--- config.mk ---
export PLATFORM = ihp-sg13g2
export DESIGN_NAME = vote_arbiter_flat
export DESIGN_NICKNAME = d
export VERILOG_FILES = /design/src/rtl/vote_pkg.sv /design/src/rtl/vote_arbiter_if.sv /design/src/rtl/vote_arbiter_majority3.sv /design/src/rtl/vote_arbiter.sv /design/src/flat_wrapper.sv
export SDC_FILE = /design/constraint.sdc
export NUM_CORES = 1
export LEC_CHECK = 0
export ABC_AREA = 1
export BUFFER_PORTS_ARGS = -buffer_cell sg13g2_buf_2
export CAP_MARGIN = 20
export CORE_UTILIZATION = 48
export DETAILED_ROUTE_END_ITERATION = 10
export GPL_TIMING_DRIVEN = 0
export PLACE_DENSITY = 0.77
export SYNTH_ARGS = -nofsm -noshare
export SYNTH_HDL_FRONTEND = slang
export SYNTH_SLANG_ARGS = --single-unit
--- constraint.sdc ---
create_clock -name clk -period 1.5 [get_ports clk]
set_input_delay 0.15 -clock clk [delete_from_list [all_inputs] [get_ports clk]]
set_output_delay 0.15 -clock clk [all_outputs]
set_load 0.1 [all_outputs]
--- src/rtl/vote_pkg.sv ---
// Shared definitions for the vote arbiter: default sizes, slot state encoding
// and the index-width helper.
package vote_pkg;

  localparam int unsigned NREQ_DEF  = 4;
  localparam int unsigned CNT_W_DEF = 8;

  typedef enum logic {
    EMPTY = 1'b0,
    FULL  = 1'b1
  } slot_state_e;

  // Bits needed to index n requesters; never less than one.
  function automatic int unsigned vote_clog2(input int unsigned n);
    int unsigned r;
    r = 0;
    while ((32'd1 << r) < n) r++;
    return (r == 0) ? 1 : r;
  endfunction

endpackage

--- src/rtl/vote_arbiter_if.sv ---
// Requester and response channels of the vote arbiter, plus the ones counter.
interface vote_arbiter_if #(
  parameter int unsigned NREQ  = vote_pkg::NREQ_DEF,
  parameter int unsigned CNT_W = vote_pkg::CNT_W_DEF
);
  localparam int unsigned ID_W = vote_pkg::vote_clog2(NREQ);

  logic [NREQ-1:0]   req_valid;
  logic [3*NREQ-1:0] req_vote;
  logic [NREQ-1:0]   req_ready;
  logic              rsp_valid;
  logic              rsp_ready;
  logic [ID_W-1:0]   rsp_id;
  logic              rsp_out;
  logic [CNT_W-1:0]  ones_cnt;

  // Requesters and response consumer.
  modport master (
    output req_valid, req_vote, rsp_ready,
    input  req_ready, rsp_valid, rsp_id, rsp_out, ones_cnt
  );

  // The arbiter itself.
  modport slave (
    input  req_valid, req_vote, rsp_ready,
    output req_ready, rsp_valid, rsp_id, rsp_out, ones_cnt
  );
endinterface

--- src/rtl/vote_arbiter_majority3.sv ---
// Combinational 2-of-3 majority of a vote word.
module majority3 (
  input  logic [2:0] vote,
  output logic       maj_c
);
  assign maj_c = (vote[0] & vote[1]) | (vote[0] & vote[2]) | (vote[1] & vote[2]);
endmodule

--- src/rtl/vote_arbiter.sv ---
// Round-robin arbiter feeding one shared majority voter into a one-entry
// response slot, with a saturating count of "1" results.
module vote_arbiter
  import vote_pkg::*;
#(
  parameter int unsigned NREQ  = NREQ_DEF,
  parameter int unsigned CNT_W = CNT_W_DEF
) (
  input  logic         clk,
  input  logic         resetn,
  vote_arbiter_if.slave bus
);
  localparam int unsigned      ID_W    = vote_clog2(NREQ);
  localparam logic [CNT_W-1:0] CNT_MAX = '1;
  localparam logic [ID_W-1:0]  LAST_ID = ID_W'(NREQ - 1);

  slot_state_e      state;
  logic [ID_W-1:0]  ptr;
  logic [ID_W-1:0]  rsp_id_q;
  logic             rsp_out_q;
  logic [CNT_W-1:0] ones_cnt_q;

  logic             free;
  logic             gnt;
  logic [ID_W-1:0]  gnt_idx;
  logic [ID_W-1:0]  cand;
  logic [NREQ-1:0]  ready;
  logic [2:0]       vote_sel;
  logic             maj_c;

  // Slot can take a word if empty or draining this cycle; nothing is granted in reset.
  assign free = resetn & ((state == EMPTY) | bus.rsp_ready);

  // Round-robin search starting at ptr, wrapping at NREQ-1.
  always_comb begin
    gnt     = 1'b0;
    gnt_idx = '0;
    cand    = '0;
    ready   = '0;
    for (int unsigned k = 0; k < NREQ; k++) begin
      cand = ID_W'((32'(ptr) + k) % NREQ);
      if (!gnt && free && bus.req_valid[cand]) begin
        gnt     = 1'b1;
        gnt_idx = cand;
      end
    end
    if (gnt) ready[gnt_idx] = 1'b1;
  end

  // Grant mux into the single shared voter.
  always_comb begin
    vote_sel = '0;
    for (int unsigned i = 0; i < NREQ; i++) begin
      if (ID_W'(i) == gnt_idx) vote_sel = bus.req_vote[3*i +: 3];
    end
  end

  majority3 u_majority3 (
    .vote  (vote_sel),
    .maj_c (maj_c)
  );

  // Slot state, response payload, pointer and counter.
  always_ff @(posedge clk or negedge resetn) begin
    if (!resetn) begin
      state      <= EMPTY;
      ptr        <= '0;
      rsp_id_q   <= '0;
      rsp_out_q  <= 1'b0;
      ones_cnt_q <= '0;
    end else begin
      case (state)
        EMPTY:   if (gnt) state <= FULL;
        FULL:    if (bus.rsp_ready && !gnt) state <= EMPTY;
        default: state <= EMPTY;
      endcase
      if (gnt) begin
        ptr       <= (gnt_idx == LAST_ID) ? '0 : gnt_idx + ID_W'(1);
        rsp_id_q  <= gnt_idx;
        rsp_out_q <= maj_c;
        if (maj_c && (ones_cnt_q != CNT_MAX)) ones_cnt_q <= ones_cnt_q + CNT_W'(1);
      end
    end
  end

  assign bus.req_ready = ready;
  assign bus.rsp_valid = (state == FULL);
  assign bus.rsp_id    = rsp_id_q;
  assign bus.rsp_out   = rsp_out_q;
  assign bus.ones_cnt  = ones_cnt_q;

endmodule
--- src/flat_wrapper.sv ---
// flat-port wrapper written by rule: the top's interface ports become plain ports
module vote_arbiter_flat import vote_pkg::*;
#(
  parameter int unsigned NREQ  = NREQ_DEF,
  parameter int unsigned CNT_W = CNT_W_DEF
)
  (clk, resetn, bus_req_valid, bus_req_vote, bus_rsp_ready, bus_req_ready, bus_rsp_valid, bus_rsp_id, bus_rsp_out, bus_ones_cnt);
  vote_arbiter_if #(.NREQ(NREQ), .CNT_W(CNT_W)) bus_i ();
  input  logic clk;
  input  logic resetn;
  input wire logic [$bits(bus_i.req_valid)-1:0] bus_req_valid;
  input wire logic [$bits(bus_i.req_vote)-1:0] bus_req_vote;
  input wire logic [$bits(bus_i.rsp_ready)-1:0] bus_rsp_ready;
  output wire logic [$bits(bus_i.req_ready)-1:0] bus_req_ready;
  output wire logic [$bits(bus_i.rsp_valid)-1:0] bus_rsp_valid;
  output wire logic [$bits(bus_i.rsp_id)-1:0] bus_rsp_id;
  output wire logic [$bits(bus_i.rsp_out)-1:0] bus_rsp_out;
  output wire logic [$bits(bus_i.ones_cnt)-1:0] bus_ones_cnt;
  assign bus_i.req_valid = bus_req_valid;
  assign bus_i.req_vote = bus_req_vote;
  assign bus_i.rsp_ready = bus_rsp_ready;
  assign bus_req_ready = bus_i.req_ready;
  assign bus_rsp_valid = bus_i.rsp_valid;
  assign bus_rsp_id = bus_i.rsp_id;
  assign bus_rsp_out = bus_i.rsp_out;
  assign bus_ones_cnt = bus_i.ones_cnt;
  vote_arbiter #(.NREQ(NREQ), .CNT_W(CNT_W)) u_core (.clk(clk), .resetn(resetn), .bus(bus_i));
endmodule
==> summary.md, run 1 <==
| Metric | Value |
|---|---|
| Status | complete, but fails checks |
| Failing checks | negative setup slack |
| R2r startpoint | u_core.ptr[0] |
| Commonest non-fill, non-tap cells in the layout | buf_2 (38), nand2_1 (31), nand3_1 (27), buf_1 (26), nand2_2 (20) |
| Tmin final | 1.94 ns |
| Final wirelength | 4650 microns |
| Worst-Skew Late Latency | 0.18 ns |
| R2R cell count | 20 |
| Worst Slack Setup Final | -0.444 ns |
| Worst relative slew slack | 91.3% |
| First DRT Iteration DRCs | 106 |
| Crit Path Category | reg -> reg |
| Crit path capture | u_core.bus.ones_cnt[4] |
| CTS Hold Bufs | 0 |
| Reg clk slew, reported paths | 0.08 ns |
| Nets@finish | 250 |
| Share of cells above drive strength 1 | 39.1% |
| Worst-path maximum fanout | 8 |
| CP startpoint kind | flip-flop |
| Vias | 1284 |
| Clock root buffer | buf_2 |
| Final number of hold-violating endpoints | 0 |
| Kind of end point of the critical path | flip-flop |
| Initial antenna violation count | 0 |
| HPWL Detailed | 3350 microns |
| GR Util All Layers | 6.55% |
| Max-fanout violation count | 0 |
| Worst Path Arrival | 2.01 ns |
| Longest Clk Path Bufs | 2 |
| Clock Skews | 0.00574 ns |
| Area after DPL | 2380 sq um |
| Number of synthesis warnings | 1 |
| CTS Sinks | 14 |
| MaxCap Viol Count | 0 |
| Hold WC Path Type | in -> reg |
| Commonest non-fill, non-tap cell in the layout | buf_2 |
| Layout Cells excl Fill | 230 |
| FF+latch count, synth | 14 |
| DR DRC count | 0 |
| CTS tree | done |
| Wirelength per Cell | 20.2 microns |
| Worst setup path startpoint | u_core.ptr[0] |
| Syn_area_per_cell | 12.6 sq um |
| Syn Inst Count | 160 |
| Fin crit share | 130% |
| Sequential-to-total area share from yosys stat | 34.1% |
| Final Hold Slack | 0.163 ns |
| Number of global-route vias before repair | 1229 |
| Fin area | 2800 sq um |
| Detailed Routing Iterations Pass 1 | 4 |
| Synth top area cells | dfrbpq_1 (34%), nand2_1 (15%), nand3_1 (12%) |
| Chip width | 99.7 microns |
| I/O Pins | 35 |
| GP Congestion | 0.543 |
| Mapped Nets | 179 |
| Die extent in y | 99.7 microns |
| Cell taking the most area after synthesis | dfrbpq_1 |
| Vias per Instance | 5.58 |
| Distinct cells, synth | 21 |
| Yosys top cell area share | 34.1% |
| Max H-tree Level | 1 |
| Area grow syn2layout | 39.6% |
| Mapped cell area | 2010 sq um |
| Global-route wire length before repair | 7260 microns |
| Slew @ Worst Pin | 0.218 ns |
| Hold path depth | 3 |
| Highest Clock Rate | 515 MHz |
| RR Endpoint | u_core.bus.ones_cnt[4] |
| Std-Cell Rows | 16 |
| Largest net degree at the start of global routing | 9 |
| Cell count after placement | 198 |
| CP required | 1.57 ns |
| Port-buffer cells | 34 |
| TritonCTS buffer count | 3 |
| Post-layout util | 72.1% |
| Setup violators final | 18 |
| # Taps | 0 |
| Die ar. | 9940 sq um |
| RSZ-0062 raised after global routing | yes |
| Flop-to-flop setup slack | -0.44 ns |
| Effective utilization at floorplan | 51.6% |
| Total grt overflow | 0 |
| Core area | 3890 sq um |
| Final Max Tran Viols | 0 |
| Antenna diode count | 0 |
| Antenna Nets Post-Route | 0 |
-- cells in the mapped netlist --
library cell,n
a21oi_1,5
xor2_1,4
a21oi_2,1
nor3_1,2
nand3_1,27
nor3_2,1
or2_1,1
dfrbpq_1,14
nand2_2,10
nor2_2,5
nand2b_1,2
nand2_1,41
buf_16,1
xnor2_1,4
nor2b_2,3
nor2_1,11
nor2b_1,8
a21o_1,2
o21ai_1,2
inv_1,15
mux2_1,1
-- state kept, by name (all words and copies together) (netlist names) --
name,flops
u_core.bus.ones_cnt,8
u_core.bus.rsp_id,2
u_core.ptr,2
u_core.bus.rsp_out,1
u_core.bus.rsp_valid,1
-- cell families (layout without fill, tap and decap cells) --
| group | count (synthesis) | in the layout | synth area share (%) |
|---|---|---|---|
| XOR/XNOR | 8 | 8 | 5.78 |
| AND/OR/NAND/NOR | 111 | 111 | 47.7 |
| multiplexers | 1 | 1 | 0.903 |
| flip-flops | 14 | 14 | 34.1 |
| AO/OA/AOI/OAI | 10 | 10 | 5.15 |
| buffers and inverters | 16 | 86 | 6.32 |
-- how the worst min path moves through the flow --
| stage | from | end | slack [ns] |
|---|---|---|---|
| global route | bus_rsp_ready | u_core.bus.rsp_valid | 0.15 |
| floorplan | resetn | u_core.bus.ones_cnt[0] | 0.25 |
| finish | bus_rsp_ready | u_core.bus.rsp_valid | 0.16 |
| global placement | u_core.bus.rsp_id[0] | u_core.bus.rsp_id[0] | 0.28 |
| detailed placement | u_core.bus.rsp_id[0] | u_core.bus.rsp_id[0] | 0.30 |
| CTS | bus_rsp_ready | u_core.bus.rsp_valid | 0.16 |
-- metal layers --
layer   up-vias  part of all wire, %  global-route usage, %  wire [microns]
Metal3       46                   41                   9.95            1930
Metal5        -                    0                      0               0
Metal4        0                  4.4                      0             203
Metal1      664                    -                      -               -
Metal2      574                   54                   17.1            2520
-- metrics by stage --
stage | TNS (ns) | setup slack, ns
global placement | -3.64 | -0.385
detailed placement | -7.96 | -0.704
floorplan | -4.02 | -0.465
finish | -5.11 | -0.444
global route | -7.35 | -0.585
CTS | -4.04 | -0.373
-- repair_timing --
item | in CTS | in global routing
setup endpoints to repair | 18 | 17
pin swaps | 16 | 9
setup buffers | 20 | 11
resized for setup | 21 | 12
-- worst max-delay path: stages, from the launching register on --
cell      delay [ns]
dfrbpq_2        0.23
buf_16          0.08
buf_16          0.07
xor2_1          0.17
nand2_2         0.10
nor2b_2         0.11
nor2_2          0.10
nand3_1         0.09
nand2_1         0.06
nand2_2         0.09
buf_2           0.10
nand3_1         0.05
nand2_1         0.07
nor2_2          0.07
nand2_1         0.06
nand2_2         0.04
nand2_2         0.06
buf_8           0.09
nand2_2         0.08
nand2_1         0.07
nand2_1         0.04
-- area by class of cell --
class	instances	area (sq um)
timing repair buffer	66	675
fill	189	1090
clock buffer	4	34.5
sequential	14	689
multi-input combinational	130	1270
inverter	15	92.5
buffer	1	45.4
Power of run 1 is not shown: default switching activity piles up to over one toggle a cycle in this logic, so the estimate is an artifact.
==> inputs of run 2 (changes only) <==
--- a/config.mk
+++ b/config.mk
@@ -10,8 +10,10 @@
 export CAP_MARGIN = 20
 export CORE_UTILIZATION = 48
 export DETAILED_ROUTE_END_ITERATION = 10
+export GPL_ROUTABILITY_DRIVEN = 0
 export GPL_TIMING_DRIVEN = 0
 export PLACE_DENSITY = 0.77
 export SYNTH_ARGS = -nofsm -noshare
 export SYNTH_HDL_FRONTEND = slang
 export SYNTH_SLANG_ARGS = --single-unit
+export TNS_END_PERCENT = 100
==> constraint.sdc (replaced) <==
create_clock -name clk -period 1.5 [get_ports clk]
set_input_delay 0.3 -clock clk [delete_from_list [all_inputs] [get_ports clk]]
set_output_delay 0.3 -clock clk [all_outputs]
set_load 0.1 [all_outputs]
==> run 2 against run 1 <==
Effect of this change: the run still ends with negative setup slack unresolved; critical endpoint is now u_core.bus.ones_cnt[6]; sequential share of layout area is 0.42 points higher; critical path type unchanged; setup slack better by 0.047 ns; highest routed layer unchanged; design area is 1.4% lower; largest cell class unchanged; clock skew is 0.0023 ns lower; first-iteration DRC count is 1.9% higher.
==> summary.md, run 2 (synthesis gave the netlist of run 1 again) <==
| Metric | Value |
|---|---|
| Status | complete, but fails checks |
| Failing checks | negative setup slack |
| Longest Clk Path Bufs | 2 |
| Die extent in y | 99.7 microns |
| Highest Clock Rate | 527 MHz |
| Cell count after placement | 198 |
| Share of cells above drive strength 1 | 39.9% |
| CTS Sinks | 14 |
| Core area | 3890 sq um |
| DR WL Metal3 | 1780 microns |
| Final number of hold-violating endpoints | 0 |
| Final Power | 0.00372 W |
| Port-buffer cells | 34 |
| Wirelength per Cell | 19.8 microns |
| Detailed Routing Iterations Pass 1 | 4 |
| Slew @ Worst Pin | 0.222 ns |
| Largest net degree at the start of global routing | 9 |
| Nets@finish | 243 |
| I/O Pins | 35 |
| # Taps | 0 |
| Post-layout util | 71.0% |
| Global-route wire length before repair | 7190 microns |
| Fin crit share | 126% |
| Area after DPL | 2390 sq um |
| TritonCTS buffer count | 3 |
| Reg clk slew, reported paths | 0.08 ns |
| Initial antenna violation count | 0 |
| Final Max Tran Viols | 0 |
| Effective utilization at floorplan | 51.6% |
| CP Buf/Inv Count | 3 |
| HPWL Detailed | 3420 microns |
| Antenna Nets Post-Route | 0 |
| Worst path cell trace | buf_16, buf_16, xor2_1, nand2_2, nor2b_2, nor2_2, nand2_2, nand2_2, nor2b_2, nand3_1, nand2_2, nor2_2, or2_1, nand2_2, buf_8, nand2_2, nand2_1, nand2_1 |
| Multi-input gate area | 1260 sq um |
| Tmin final | 1.90 ns |
| Antenna diode count | 0 |
| Total length of routed Metal4 wires | 170 microns |
| Crit Path Category | reg -> reg |
| Clock root buffer | buf_2 |
| RR Endpoint | u_core.bus.ones_cnt[6] |
| R2R cell count | 18 |
| R2r startpoint | u_core.ptr[0] |
| Die ar. | 9940 sq um |
| GR Util All Layers | 6.39% |
| Slowest CP cell | dfrbpq_2 |
| Max reg flops | 8 |
| Worst relative slew slack | 91.1% |
| Total grt overflow | 0 |
| DR DRC count | 0 |
| Final wirelength | 4410 microns |
| Leak | 90.5 nW |
| RSZ-0062 raised after global routing | yes |
| Worst Slack Setup Final | -0.397 ns |
| Vias per Instance | 5.41 |
| First DRT Iteration DRCs | 108 |
| Hold path depth | 2 |
| Flop-to-flop setup slack | -0.40 ns |
| Hold WC Path Type | reg -> reg |
| CP startpoint kind | flip-flop |
| Number of global-route vias before repair | 1265 |
| Clock Skews | 0.00342 ns |
| Worst-path maximum fanout | 8 |
| # fillers | 198 |
| Max-fanout violation count | 0 |
| Metal2 WL | 2460 microns |
| CP required | 1.57 ns |
| CP peak stage delay | 0.23 ns |
| Fin area | 2760 sq um |
| MaxCap Viol Count | 0 |
| Area grow syn2layout | 37.6% |
| FF/Latch Area | 691 sq um |
| Std-Cell Rows | 16 |
| Delay-heaviest family, CP | simple AND/OR/NAND/NOR gates |
| Vias | 1207 |
| Hold_sp | u_core.bus.rsp_id[0] |
| Worst Path Arrival | 1.97 ns |
| Setup violators final | 13 |
| Worst-Skew Late Latency | 0.18 ns |
| Kind of end point of the critical path | flip-flop |
| Pwr dens | 1350 nW/um^2 |
| Layout Cells excl Fill | 223 |
| Worst vdd ir | 17.2 mV |
| Max H-tree Level | 1 |
| Most used cell, CP | nand2_2 |
| Chip width | 99.7 microns |
| Commonest non-fill, non-tap cells in the layout | buf_2 (35), nand2_1 (29), nand3_1 (27), nand2_2 (22), buf_1 (21) |
| CP Depth | 18 |
| Hold endpoint | u_core.bus.rsp_id[0] |
| Commonest non-fill, non-tap cell in the layout | buf_2 |
| Final Hold Slack | 0.307 ns |
| CTS Hold Bufs | 0 |
| CTS tree | done |
## run 2: report_power, final
group          total, W  switching (W)  internal, W
Sequential     0.000804      0.0000821     0.000722
Combinational   0.00280        0.00167      0.00112
Clock          0.000123      0.0000752    0.0000477
## run 2: worst max-delay path by stage
stage	to	startpoint	slack [ns]
finish	u_core.bus.ones_cnt[6]	u_core.ptr[0]	-0.40
global route	u_core.bus.ones_cnt[6]	u_core.ptr[0]	-0.54
CTS	u_core.bus.ones_cnt[6]	u_core.ptr[0]	-0.37
detailed placement	u_core.bus.ones_cnt[6]	resetn	-0.77
global placement	u_core.bus.ones_cnt[6]	resetn	-0.54
floorplan	u_core.bus.ones_cnt[0]	u_core.bus.rsp_valid	-0.46
## run 2: area by class of cell
type / count / area share [%]
sequential: 14 / 25.0
inverter: 15 / 3.35
buffer: 1 / 1.64
clock buffer: 4 / 1.25
multi-input combinational: 130 / 45.8
timing repair buffer: 59 / 23.0
## run 2: metrics by stage
step	TNS, ns	setup WS [ns]
floorplan	-4.20	-0.465
global placement	-6.43	-0.543
detailed placement	-9.17	-0.775
CTS	-4.34	-0.374
global route	-6.80	-0.542
finish	-4.68	-0.397
## run 2: metal layers
metal	vias to the layer above	part of all wire (%)	GRT usage (%)
Metal3	45	40	9.61
Metal2	516	56	16.9
Metal1	646	-	-
Metal5	-	0	0
Metal4	0	3.9	0
## run 2: what timing repair did
| item | in CTS | in global routing |
|---|---|---|
| endpoints found under the setup margin | 18 | 16 |
| setup buffers | 17 | 5 |
| resized for setup | 19 | 11 |
| endpoints found under the hold margin | 0 | 0 |
| pin swaps | 18 | 13 |
## run 2: tightest hold or removal path, stage by stage (launching register included)
cell and delay (ns):
dfrbpq_1 0.20, inv_1 0.03, a21oi_1 0.05
Note: power is estimated with default switching activity, not from simulation.
==> inputs of run 3 (changes only) <==
--- a/config.mk
+++ b/config.mk
@@ -13,6 +13,7 @@
 export GPL_ROUTABILITY_DRIVEN = 0
 export GPL_TIMING_DRIVEN = 0
 export PLACE_DENSITY = 0.77
+export SETUP_SLACK_MARGIN = 0.4
 export SYNTH_ARGS = -nofsm -noshare
 export SYNTH_HDL_FRONTEND = slang
 export SYNTH_SLANG_ARGS = --single-unit
==> constraint.sdc (replaced) <==
create_clock -name clk -period 1.5 [get_ports clk]
set_input_delay 0.3 -clock clk [delete_from_list [all_inputs] [get_ports clk]]
set_output_delay 0.3 -clock clk [all_outputs]
set_load 0.01 [all_outputs]
==> run 3 against run 2 <==
Effect of this change: the flow still finishes with violations (negative setup slack); critical endpoint is now u_core.bus.ones_cnt[0]; design area increased by 4.7%; routed wire length increased by 11%; highest routed layer unchanged; via count increased by 8.4%; first-iteration DRC count decreased by 16%; critical path depth increased by 2; die area unchanged.
==> summary.md, run 3 (synthesis gave the netlist of run 1 again) <==
| Metric | Value |
|---|---|
| Status | complete, but fails checks |
| Failing checks | negative setup slack |
| Number of global-route vias before repair | 1279 |
| Clock Skews | 0.0189 ns |
| Pre-CTS WS | -0.794 ns |
| Max Used Layer | Metal4 |
| Commonest non-fill, non-tap cell in the layout | buf_2 |
| Nets@finish | 254 |
| Setup tns final | -5.65 ns |
| Final wirelength | 4900 microns |
| CTS Sinks | 14 |
| Fin crit share | 132% |
| Metal2 WL | 2630 microns |
| Longest Clk Path Bufs | 2 |
| Worst path cell trace | buf_16, buf_16, xor2_1, nand2_2, nand3_1, nand3_1, nor2_2, nand2_2, nand2_2, buf_1, nand2_2, inv_4, a21oi_2, nand2_1, nand2_1, nand2_2, buf_8, nand2_2, nand2_2, nand2_2 |
| Antenna Nets Post-Route | 0 |
| Kind of end point of the critical path | flip-flop |
| TritonCTS buffer count | 3 |
| # fillers | 177 |
| CTS tree | done |
| Vias | 1308 |
| CP required | 1.58 ns |
| Crit Path Category | reg -> reg |
| Area grow syn2layout | 44.1% |
| Effective utilization at floorplan | 51.6% |
| Initial antenna violation count | 0 |
| RSZ-0062 raised after global routing | yes |
| Global-route wire length before repair | 7550 microns |
| Die extent in y | 99.7 microns |
| Total grt overflow | 0 |
| DR WL Metal3 | 2010 microns |
| CP startpoint kind | flip-flop |
| Vias per Instance | 5.59 |
| Tmin final | 1.97 ns |
| Max reg flops | 8 |
| Worst relative slew slack | 91.3% |
| Share of cells above drive strength 1 | 41.0% |
| Chip width | 99.7 microns |
| GR Util All Layers | 6.96% |
| Commonest non-fill, non-tap cells in the layout | buf_2 (38), buf_1 (29), nand3_1 (27), nand2_2 (26), nand2_1 (25) |
| First DRT Iteration DRCs | 91 |
| DR DRC count | 0 |
| Worst Path Arrival | 2.05 ns |
| Antenna diode count | 0 |
| Worst Slack Setup Final | -0.474 ns |
| Reg clk slew, reported paths | 0.07 ns |
| Hold WC Path Type | reg -> reg |
| Clock root buffer | buf_2 |
| Std-Cell Rows | 16 |
| Port-buffer cells | 34 |
| Max-fanout violation count | 0 |
| Final Max Tran Viols | 0 |
| # Taps | 0 |
| Detailed Routing Iterations Pass 1 | 4 |
| Wirelength per Cell | 20.9 microns |
| Slew @ Worst Pin | 0.218 ns |
| Worst-path maximum fanout | 8 |
| Setup violators final | 17 |
| Worst-Skew Late Latency | 0.20 ns |
| I/O Pins | 35 |
| Highest Clock Rate | 507 MHz |
| Delay-heaviest family, CP | simple AND/OR/NAND/NOR gates |
| Slowest CP cell | dfrbpq_2 |
| Core area | 3890 sq um |
| Total length of routed Metal4 wires | 263 microns |
| CP peak stage delay | 0.23 ns |
| CP Buf/Inv Count | 5 |
| Die ar. | 9940 sq um |
| Final number of hold-violating endpoints | 0 |
| Max H-tree Level | 1 |
| HPWL Detailed | 3410 microns |
| MaxCap Viol Count | 0 |
| Largest net degree at the start of global routing | 9 |
| Most used cell, CP | nand2_2 |
## run 3: worst min-delay path, cell delays in order (launching register included)
cell and delay, ns:
dfrbpq_1 0.20, inv_1 0.04, a21oi_2 0.05
## run 3: final timing paths
kind                                      start                     end  slack, ns  cells after the start
max reg2reg                       u_core.ptr[0]  u_core.bus.ones_cnt[0]      -0.47                     20
min in group asynchronous                resetn  u_core.bus.ones_cnt[2]       0.40                      2
max                               u_core.ptr[0]  u_core.bus.ones_cnt[0]      -0.47                     20
min reg2reg                u_core.bus.rsp_id[0]    u_core.bus.rsp_id[0]       0.32                      2
min                        u_core.bus.rsp_id[0]    u_core.bus.rsp_id[0]       0.32                      2
max in group asynchronous                resetn      u_core.bus.rsp_out       0.94                      2
## run 3: metrics by stage
step                cell area (sq um)  cells  util [%]  hold WS, ns
floorplan                        2030    160         -        0.292
global placement                 2340    194      60.0        0.287
detailed placement               2360    198      60.8        0.297
CTS                              2680    225      68.9        0.317
global route                     2890    234      74.4        0.310
finish                           2890    234      74.4        0.318
## run 3: timing repair
action	CTS	global route
resized for setup	21	22
setup buffers	23	9
hold endpoints to repair	0	0
hold buffers	0	0
setup endpoints to repair	18	18
pin swaps	20	20
## run 3: cell type report
class | count | area [sq um] | share of cell area (%)
sequential | 14 | 689 | 23.8
timing repair buffer | 70 | 742 | 25.6
clock buffer | 4 | 34.5 | 1.19
buffer | 1 | 45.4 | 1.57
inverter | 15 | 88.9 | 3.07
multi-input combinational | 130 | 1290 | 44.7
## run 3: per-layer routing
metal,track usage [%],vias up
Metal5,0,-
Metal4,0.100,0
Metal3,10.5,57
Metal2,18.2,584
Metal1,-,667
Power of run 3 is left out for the same reason.
